===== src/rtl/mdu_controller.sv =====
// Multi-cycle RV32M multiply/divide sequencer: shift-add multiply and restoring
// divide on a shared 2*WIDTH accumulator, with a pipeline stall request.
module mdu_controller #(
  parameter int WIDTH = 32,
  parameter int RADDR = 5
) (
  input  logic             clk,
  input  logic             rst_n,
  input  logic             start,
  input  logic [2:0]       funct3,
  input  logic [WIDTH-1:0] op_a,
  input  logic [WIDTH-1:0] op_b,
  input  logic [RADDR-1:0] rd_e,
  input  logic             kill,
  output logic             stall_req,
  output logic             busy,
  output logic             done,
  output logic [WIDTH-1:0] result,
  output logic [RADDR-1:0] rd_out
);

  typedef enum logic [1:0] {S_IDLE, S_MUL, S_DIV, S_DONE} state_e;

  localparam logic [WIDTH-1:0] MIN_NEG = {1'b1, {(WIDTH-1){1'b0}}};

  state_e             state_q;
  logic [2:0]         f3_q;
  logic [RADDR-1:0]   rd_q, rd_out_q;
  logic [WIDTH-1:0]   opb_q, result_q;
  logic [2*WIDTH-1:0] acc_q;
  logic               neg_q, neg_r_q, done_q;
  logic [5:0]         cnt_q;

  logic               a_signed, b_signed, div_zero, div_ovf;
  logic [WIDTH-1:0]   a_mag, b_mag, spec_res;
  logic [WIDTH:0]     mul_sum, div_sh, div_diff;
  logic [2*WIDTH-1:0] mul_nxt, div_nxt, acc_nxt, prod;
  logic [WIDTH-1:0]   quo_s, rem_s, fin_res;
  logic               last;

  always_comb begin
    a_signed = funct3[2] ? ~funct3[0] : (funct3 == 3'b001 || funct3 == 3'b010);
    b_signed = funct3[2] ? ~funct3[0] : (funct3 == 3'b001);
  end

  assign a_mag    = (a_signed && op_a[WIDTH-1]) ? -op_a : op_a;
  assign b_mag    = (b_signed && op_b[WIDTH-1]) ? -op_b : op_b;
  assign div_zero = (op_b == '0);
  assign div_ovf  = ~funct3[0] && (op_a == MIN_NEG) && (op_b == '1);
  // Divide-by-zero wins over overflow; both skip the iteration entirely.
  assign spec_res = div_zero ? (funct3[1] ? op_a : '1) : (funct3[1] ? '0 : MIN_NEG);

  // Multiply: acc = {partial, multiplier}; divide: acc = {remainder, quotient}.
  assign mul_sum  = {1'b0, acc_q[2*WIDTH-1:WIDTH]} + (acc_q[0] ? {1'b0, opb_q} : '0);
  assign mul_nxt  = {mul_sum, acc_q[WIDTH-1:1]};
  assign div_sh   = acc_q[2*WIDTH-1:WIDTH-1];
  assign div_diff = div_sh - {1'b0, opb_q};
  assign div_nxt  = {div_diff[WIDTH] ? div_sh[WIDTH-1:0] : div_diff[WIDTH-1:0],
                     acc_q[WIDTH-2:0], ~div_diff[WIDTH]};
  assign acc_nxt  = (state_q == S_MUL) ? mul_nxt : div_nxt;
  assign last     = (cnt_q == 6'(WIDTH-1));

  assign prod    = neg_q ? -mul_nxt : mul_nxt;
  assign quo_s   = neg_q ? -div_nxt[WIDTH-1:0] : div_nxt[WIDTH-1:0];
  assign rem_s   = neg_r_q ? -div_nxt[2*WIDTH-1:WIDTH] : div_nxt[2*WIDTH-1:WIDTH];
  assign fin_res = (state_q == S_MUL) ?
                   ((f3_q[1:0] == 2'b00) ? prod[WIDTH-1:0] : prod[2*WIDTH-1:WIDTH]) :
                   (f3_q[1] ? rem_s : quo_s);

  always_ff @(posedge clk or negedge rst_n) begin
    if (!rst_n) begin
      state_q  <= S_IDLE;
      f3_q     <= '0;
      rd_q     <= '0;
      rd_out_q <= '0;
      opb_q    <= '0;
      result_q <= '0;
      acc_q    <= '0;
      neg_q    <= 1'b0;
      neg_r_q  <= 1'b0;
      done_q   <= 1'b0;
      cnt_q    <= '0;
    end else if (kill) begin
      state_q <= S_IDLE;
      done_q  <= 1'b0;
    end else begin
      case (state_q)
        S_IDLE: begin
          done_q <= 1'b0;
          if (start) begin
            f3_q    <= funct3;
            rd_q    <= rd_e;
            cnt_q   <= '0;
            neg_q   <= (a_signed & op_a[WIDTH-1]) ^ (b_signed & op_b[WIDTH-1]);
            neg_r_q <= a_signed & op_a[WIDTH-1];
            if (funct3[2]) begin
              acc_q <= {{WIDTH{1'b0}}, a_mag};
              opb_q <= b_mag;
            end else begin
              acc_q <= {{WIDTH{1'b0}}, b_mag};
              opb_q <= a_mag;
            end
            if (funct3[2] && (div_zero || div_ovf)) begin
              state_q  <= S_DONE;
              done_q   <= 1'b1;
              result_q <= spec_res;
              rd_out_q <= rd_e;
            end else begin
              state_q <= funct3[2] ? S_DIV : S_MUL;
            end
          end
        end
        S_MUL, S_DIV: begin
          acc_q <= acc_nxt;
          cnt_q <= cnt_q + 6'd1;
          if (last) begin
            state_q  <= S_DONE;
            done_q   <= 1'b1;
            result_q <= fin_res;
            rd_out_q <= rd_q;
          end
        end
        S_DONE: begin
          done_q  <= 1'b0;
          state_q <= S_IDLE;
        end
        default: state_q <= S_IDLE;
      endcase
    end
  end

  assign stall_req = ~kill & (((state_q == S_IDLE) & start) | (state_q == S_MUL) |
                              (state_q == S_DIV));
  assign busy      = (state_q != S_IDLE);
  assign done      = done_q;
  assign result    = result_q;
  assign rd_out    = rd_out_q;

endmodule


===== config.mk =====
export PLATFORM = ihp-sg13g2
export DESIGN_NAME = mdu_controller
export DESIGN_NICKNAME = d
export VERILOG_FILES = /design/src/rtl/mdu_controller.sv
export SDC_FILE = /design/constraint.sdc
export NUM_CORES = 1
export LEC_CHECK = 0
export BUFFER_PORTS_ARGS = -buffer_cell sg13g2_buf_2
export CAP_MARGIN = 30
export CORE_ASPECT_RATIO = 0.7
export CORE_MARGIN = 24
export CORE_UTILIZATION = 56
export DETAILED_ROUTE_END_ITERATION = 10
export GPL_TIMING_DRIVEN = 1
export PLACE_DENSITY = 0.85
export SYNTH_ARGS = -nofsm -noshare
export SYNTH_HDL_FRONTEND = slang
export SYNTH_SLANG_ARGS = --single-unit
export TNS_END_PERCENT = 1

===== constraint.sdc =====
create_clock -name clk -period 4.05 [get_ports clk]
set_clock_uncertainty 0.2 [all_clocks]
set_input_delay 0.405 -clock clk [delete_from_list [all_inputs] [get_ports clk]]
set_output_delay 0.405 -clock clk [all_outputs]
set_load 0.01 [all_outputs]

==> results.toml, run 1 <==
[cts]
cts_buffer_depth = 3
cts_root_buf = "buf_16"
clk_latency_ns = 0.30
cts_tree = "built"
numCtsBuffers = 49
clkSinkCount = 151
htree_levels = 5
clkSlewWorstSetupHoldPaths_ns = 0.02

[critical_path]
cp.arrival_ns = 3.91
crit_path_end_kind = "flip-flop"
critPathMaxFanout = 8
cp-start-kind = "input port"
required_ns = 4.00
crit_type = "input port to flip-flop"

[die]
num_rows = 54
dieArea_mm2 = 0.0880
die_w_um = 344
num_io_pins = 116
die_y_um = 256
start_util_pct = 57.0
num_tap_cells = 0
core-area_mm2 = 0.0605

[drt]
first_pass_iters = 6
drt-initial-drc-count = 2603
final_antenna_net_count = 0
wl_per_cell_um = 33.5
wl_um = 106000
drc = 0
vias = 23900
vias_per_cell = 7.56

[sta]
period_minus_slack_ns = 3.96
tns_ns = 0
fmax_ghz = 0.252
setup_ws_ns = 0.0863
rsz0062_at_grt = "true"
max_slew.worst_pin.slew_ns = 0.521
hold_viol_final = 0
holdWs_ns = 0.0859
period_share_pct = 97.9
maxSlewViolCount = 0
maxSlewHeadroom_pct = 79.2
fanout_violations = 1
setup_violations = 0

[status]
outcome = "finished with violations"
violations = "max-fanout violations"

[final_layout]
syn_to_final_growth_pct = 9.76
drive_above_1_share_pct = 6.89
layout_commonest_cell = "buf_1"
fin_cells = 3166
post-route-util_pct = 62.5
diodes = 0
nets = 3235
final_cell_mix = "buf_1, o21ai_1, nand2_1"
final_cell_area_mm2 = 0.0378

[yosys]
ys_warn_count = 1
yosysTopAreaCellShare_pct = 21.5
ys_seq_elements = 151
synthTopCellsByArea = "dfrbpq_1, o21ai_1, xnor2_1"
avgSynthCellArea_um2 = 11.6
netlist_area_mm2 = 0.0344
syn_inst = 2959
synth_cell_types = 35
synth-seq-area-share_pct = 21.5
synth_top_cell_by_area = "dfrbpq_1"
synth_nets = 3035
synthFlopType = "dfrbpq_1"

[global_routing]
antenna_found_initial = 0
use_metal3_pct = 25.8
grt_max_degree = 17
grt_pass1_vias = 21600
grt_overflow_total = 0
grt.total_usage_pct = 15.1
grt_use_metal2_pct = 33.2
grt_pass1_wl_um = 156000
top_usage_layer = "Metal2"
use_metal4_pct = 1.60

[placed_design]
hpwl_um = 84800
dp.cells = 3082
place_ws_ns = -0.0774
io_buffers = 115
gp_congestion = 0.600
place_area_mm2 = 0.0353

[pwr]
irDropWorstVdd_v = 0.00614
powerDensity_mw_per_mm2 = 276
p_leak_nw = 1660
p_total_mw = 10.4

[job]
drv_cap = 0

[hold_path]
hp-class = "flip-flop to flip-flop"
[logic make-up (layout without fill, tap and decap cells)]
logic type             Yosys count  count (layout)  share of synthesized area (%)
multiplexers                    59              59                           3.46
XOR/XNOR                       252             252                           10.6
flip-flops                     151             151                           21.5
AND/OR/NAND/NOR               1183            1183                           29.8
buffers and inverters          497             704                           10.9
AO/OA/AOI/OAI                  817             817                           23.7
[report_power, final]
part | internal, mW | switching [mW]
clock network | 1.76 | 0.674
registers | 2.57 | 0.328
logic | 1.89 | 3.21
[synthesized netlist by cell type, types with 75 or more instances]
library cell and n:
a21oi_1 243, a221oi_1 91, buf_1 298, dfrbpq_1 151
inv_1 108, nand2_1 323, nand2b_1 91, nand3_1 75
nor2_1 277, nor3_1 87, o21ai_1 381, xnor2_1 181
[critical path: stages]
cell      delay [ns]
buf_2           0.08
nor4_1          0.31
and3_1          0.27
nand4_1         0.12
buf_2           0.13
nor3_2          0.15
nand3b_1        0.21
nor4_1          0.23
nor2b_1         0.19
nand2b_1        0.12
nor4_1          0.19
nand2b_1        0.16
nor3_2          0.15
a21o_1          0.21
a21oi_1         0.16
nor2_1          0.12
o21ai_1         0.11
buf_4           0.14
buf_1           0.12
buf_1           0.17
o21ai_1         0.16
[path summary, 6_finish.rpt]
path | startpoint | to | slack [ns] | cells past startpoint
worst min-delay path | result[11] | result[11] | 0.09 | 2
min in group asynchronous | rst_n | f3_q[0] | 0.18 | 1
worst max register to register | opb_q[0] | result[23] | 0.09 | 22
worst min register to register | result[11] | result[11] | 0.09 | 2
max in group asynchronous | rst_n | opb_q[3] | 2.36 | 6
worst max-delay path | op_a[2] | rd_out[1] | 0.09 | 21
[registers in the layout, summed over array words and instances, names as in the netlist]
register,flops
neg_q,1
neg_r_q,1
acc_q,64
result,32
rd_out,5
opb_q,32
f3_q,2
cnt_q,6
done,1
state_q,2
rd_q,5
[what timing repair did]
item | CTS | global route
hold buffers | 0 | 0
endpoints found under the setup margin | 0 | 34
setup buffers | 0 | 26
gates resized for setup | 0 | 12
[routing by layer]
layer / wire length [um] / part of all wire (%)
Metal2: 41500 / 39
Metal3: 48800 / 46
Metal4: 13200 / 12
Metal5: 2390 / 2.3
[cell type report]
cell class	count	area, um2
multi-input combinational	2311	23300
clock inverter	9	49.0
clock buffer	49	2220
fill	3109	22600
timing repair buffer	538	4210
inverter	108	588
sequential	151	7400
(Power assumes the default switching activity.)
==> inputs of run 2 (changes only) <==
ABC_AREA = 1   (was unset)
PLACE_DENSITY = 0.86   (was 0.85)
==> run 2 against run 1 <==
Net effect:
- the flow finishes with violations (max-fanout violations, negative setup slack)
- synthesized area decreased by 20%
- non-clock buffer count increased by 336
- hold slack lost 0.059 ns
- flip-flop and latch count stayed put
- fmax shrank 24%
- setup slack worse by 1.3 ns
- critical path depth increased by 33
- highest routed layer unchanged
==> results.toml, run 2 <==
[final_layout]
drive_above_1_share_pct = 9.87
diodes = 0
final.fill_count = 2120
final_cell_mix = "buf_1, nand2_1, inv_1"
layout_commonest_cell = "buf_1"
nets = 3282
largest_reg_flops = 64
syn_to_final_growth_pct = 25.4
regMostFlops = "acc_q"

[job]
drv_cap = 0

[die]
die_w_um = 313
start_util_pct = 57.3
num_io_pins = 116
num_rows = 48
num_tap_cells = 0
dieArea_mm2 = 0.0732
core-area_mm2 = 0.0481
die_y_um = 234

[yosys]
ys_warn_count = 1
synthMuxAreaShare_pct = 0
synth_cell_types = 30
yosysMostFrequentCell = "nand2_1"
synthFlopType = "dfrbpq_1"
syn_inst = 2481
synth-seq-area-share_pct = 26.8
synthTopCellsByArea = "dfrbpq_1, nand2_1, a21oi_1"
synth_compound_area_share_pct = 22.7
yosysTopAreaCellShare_pct = 26.8
synthSimpleGateAreaFrac_pct = 31.7
synth_nets = 2557
ys_seq_elements = 151
synth_xor_area_share_pct = 7.22
avgSynthCellArea_um2 = 11.1
synth_top_cell_by_area = "dfrbpq_1"
yosys-top-cells-count = "nand2_1, inv_1, a21oi_1"
synth_comb_area_leader = "simple AND/OR/NAND/NOR gates"
netlist_area_mm2 = 0.0276

[cts]
htree_levels = 5
clk_latency_ns = 0.38
numCtsBuffers = 49
cts_buffer_depth = 3
clkSlewWorstSetupHoldPaths_ns = 0.03
clkSinkCount = 151
cts_root_buf = "buf_8"
cts_tree = "built"

[drt]
vias_per_cell = 6.77
vias = 21700
first_pass_iters = 6
wl_metal2_um = 36100
wl_per_cell_um = 29.5
wl_metal3_um = 43800
drc = 0
wl_um = 94800
final_antenna_net_count = 0
drt-initial-drc-count = 2670
routed-wl-metal4_um = 12900

[critical_path]
max_stage_delay_ns = 0.20
critPathMaxFanout = 4
reg2reg_slack_ns = -1.17
crit_path_end_kind = "flip-flop"
cp.arrival_ns = 5.27
cp_slowest_cell = "nand4_1"
path_common_cell = "buf_1"
required_ns = 4.09
cp-start-kind = "flip-flop"
crit_type = "flip-flop to flip-flop"

[sta]
holdWs_ns = 0.0265
hold_viol_final = 0
maxSlewViolCount = 0
max_slew.worst_pin.slew_ns = 0.476
tns_ns = -27.33
fmax_ghz = 0.191
maxSlewHeadroom_pct = 81.0
setup_violations = 35
rsz0062_at_grt = "true"
setup_ws_ns = -1.17
period_minus_slack_ns = 5.22
fanout_violations = 1
period_share_pct = 129

[placed_design]
place_ws_ns = -0.698
hpwl_um = 70500
io_buffers = 115
gp_congestion = 0.595

[global_routing]
antenna_found_initial = 0
grt_max_degree = 17
grt_overflow_total = 0
grt.total_usage_pct = 15.6
grt_pass1_wl_um = 134000
grt_pass1_vias = 19500

[status]
violations = "max-fanout violations, negative setup slack"
outcome = "finished with violations"

[hold_path]
hp-class = "input port to flip-flop"
run 2: cell count changes after synthesis, sizes merged, moves of 46 or more:
cell	previous run	this run
nand2	324	440
nand2b	91	36
nand3	75	150
a221oi	91	45
xnor2	181	109
and2	71	21
inv	108	288
o21ai	381	195
mux2	53	0
buf	389	200
run 2: repair_timing:
action	4_1_cts	5_1_grt
hold endpoints to repair	4	0
setup buffers	87	99
pin swaps	15	35
hold buffers	4	0
setup endpoints to repair	41	60
gates resized for setup	32	58
run 2: kinds of logic after synthesis:
group / count (synthesis)
buffers and inverters: 488
and+or+nand+nor: 1070
DFF: 151
xor gates and xnor gates: 137
AOI/OAI and AO/OA: 635
run 2: layout make-up:
class                      count  area (um2)  share of cell area, %
clock buffer                  49        1500                   4.35
inverter                     288        1580                   4.58
sequential                   151        7400                   21.4
timing repair buffer         874        6780                   19.6
clock inverter                 9        49.0                  0.142
multi-input combinational   1842       17300                   49.9
run 2: layer usage:
layer / global-route usage (%) / share of wire [%] / vias up
Metal4: 1.58 / 14 / 166
Metal5: 0.435 / 2.1 / -
Metal2: 33.3 / 38 / 9673
Metal1: - / - / 9762
Metal3: 27.6 / 46 / 2139
run 2: critical path: cells and delay by family (launching register included):
kind	cells	cell delay, ns
flops	1	0.18
simple gates	21	2.08
buf+inv	28	2.10
compound gates	5	0.51
run 2: stage by stage:
| stage | util [%] | std cells | area (um2) |
|---|---|---|---|
| floorplan | - | 2481 | 27600 |
| global placement | 65.2 | 2975 | 31300 |
| detailed placement | 65.2 | 2975 | 31300 |
| CTS | 70.1 | 3124 | 33700 |
| global route | 71.9 | 3213 | 34600 |
| finish | 71.9 | 3213 | 34600 |
run 2: path summary, 6_finish.rpt:
kind | from | endpoint | cells after the start
max | opb_q[0] | result[28] | 54
min | rd_e[2] | rd_q[2] | 3
max reg2reg | opb_q[0] | result[28] | 54
min reg2reg | rd_out[3] | rd_out[3] | 2
max in group asynchronous | rst_n | acc_q[28] | 5
min in group asynchronous | rst_n | state_q[0] | 1
Power of run 2 is not shown: default switching activity piles up to over one toggle a cycle in this logic, so the estimate is an artifact.
==> inputs of run 3 (changes only) <==
BUFFER_PORTS_ARGS = unset   (was -buffer_cell sg13g2_buf_2)
CELL_PAD_IN_SITES_DETAIL_PLACEMENT = 1   (was unset)
CELL_PAD_IN_SITES_GLOBAL_PLACEMENT = 2   (was unset)
CORE_UTILIZATION = 39   (was 56)
DONT_BUFFER_PORTS = 1   (was unset)
PLACE_DENSITY = 0.94   (was 0.86)
==> run 3 against run 2 <==
Net effect:
- the run still ends with max-fanout violations, negative setup slack unresolved
- first-iteration DRC count down 45%
- flip-flop and latch count unchanged
- count of clock-buffer cells in the layout unchanged
- via count down 11%
- core utilization down 25 points
==> results.toml, run 3 (synthesis gave the netlist of run 2 again) <==
[status]
outcome = "finished with violations"
violations = "max-fanout violations, negative setup slack"

[drt]
first_pass_iters = 5
vias = 19300
drt-initial-drc-count = 1467
wl_per_cell_um = 34.1
final_antenna_net_count = 0
vias_per_cell = 6.63
drc = 0
wl_um = 99300

[critical_path]
path_common_cell = "nor2_2"
critPathMaxFanout = 3
worstRegToRegCells = 48
crit_type = "flip-flop to flip-flop"
r2r_end = "result[30]"
cp.arrival_ns = 5.06
cp_slowest_cell = "dfrbpq_2"
max_stage_delay_ns = 0.18
reg2reg_slack_ns = -1.03
cp-start-kind = "flip-flop"
r2r_start = "acc_q[1]"
crit_path_end_kind = "flip-flop"
required_ns = 4.03

[final_layout]
diodes = 0
final_cell_mix = "buf_1, nand2_1, inv_1"
register_area_mm2 = 0.00740
layout_commonest_cell = "buf_1"
largest_reg_flops = 64
final_cell_area_mm2 = 0.0330
nets = 2978
final.fill_count = 5494
syn_to_final_growth_pct = 19.6
drive_above_1_share_pct = 6.29
multi_input_area_mm2 = 0.0172
regMostFlops = "acc_q"

[global_routing]
grt_pass1_wl_um = 146000
grt_pass1_vias = 19300
grt.total_usage_pct = 12.8
grt_max_degree = 152
antenna_found_initial = 0
grt_overflow_total = 0

[cts]
cts_buffer_depth = 3
clkSinkCount = 151
htree_levels = 5
cts_tree = "built"
clkSlewWorstSetupHoldPaths_ns = 0.02
cts_root_buf = "buf_16"
clk_latency_ns = 0.31
numCtsBuffers = 49

[die]
die_y_um = 270
die_w_um = 366
dieArea_mm2 = 0.0989
start_util_pct = 39.6
core-area_mm2 = 0.0696
num_io_pins = 116
num_tap_cells = 0
num_rows = 58

[sta]
period_minus_slack_ns = 5.08
maxSlewHeadroom_pct = 83.0
setup_ws_ns = -1.03
maxSlewViolCount = 0
fmax_ghz = 0.197
setup_violations = 33
fanout_violations = 1
hold_viol_final = 0
max_slew.worst_pin.slew_ns = 0.427
period_share_pct = 125
rsz0062_at_grt = "true"

[job]
drv_cap = 0

[placed_design]
hpwl_um = 79300
io_buffers = 0
place_area_mm2 = 0.0301
gp_congestion = 0.524

[hold_path]
hp-class = "input port to asynchronous set/reset pin"
run 3: worst max-delay path, delay by kind of cell, from the launching register on:
family / cells / cell delay [ns]
xor+xnor: 1 / 0.09
simple gates: 38 / 3.83
buf+inv: 7 / 0.50
flops: 1 / 0.18
compound gates: 2 / 0.17
run 3: what timing repair did:
item | CTS | global route
hold buffers | 5 | 0
pin swaps | 7 | 28
setup endpoints to repair | 44 | 55
endpoints found under the hold margin | 5 | 0
setup buffers | 10 | 19
gates resized for setup | 33 | 25
run 3: per-stage QoR:
| stage | utilization, % | hold WS [ns] | std cells | worst slack (ns) | setup TNS [ns] |
|---|---|---|---|---|---|
| detailed placement | 43.3 | 0.0863 | 2817 | -0.846 | -26.45 |
| global placement | 43.3 | 0.0784 | 2817 | -0.775 | -17.95 |
| global route | 47.4 | 0.0314 | 2909 | -1.35 | -31.87 |
| finish | 47.4 | 0.0444 | 2909 | -1.03 | -17.61 |
| floorplan | - | 0.0671 | 2481 | -0.118 | -0.296 |
| CTS | 47.0 | 0.0273 | 2890 | -0.840 | -13.60 |
run 3: layout make-up:
cell class,count,area share (%)
multi-input combinational,1842,52.3
sequential,151,22.5
timing repair buffer,570,13.6
clock buffer,49,6.75
inverter,288,4.78
clock inverter,9,0.149
run 3: how the worst max path moves through the flow:
stage / start / end / slack (ns) / cells after the start
2_1_floorplan: acc_q[1] / result[31] / -0.12 / 48
3_3_place_gp: acc_q[1] / result[30] / -0.78 / 47
3_5_place_dp: acc_q[2] / result[30] / -0.85 / 47
4_1_cts: acc_q[2] / result[25] / -0.84 / 47
5_1_grt: acc_q[1] / result[31] / -1.35 / 49
6_report: acc_q[1] / result[30] / -1.03 / 48
run 3: metal layers:
metal   global-route usage, %  wire (um)  vias up
Metal1                      -          -     9154
Metal2                   29.0      45700     9320
Metal3                   22.5      48200      778
Metal4                  0.335       5020       26
Metal5                 0.0899        400        -
Power of run 3 is left out for the same reason.
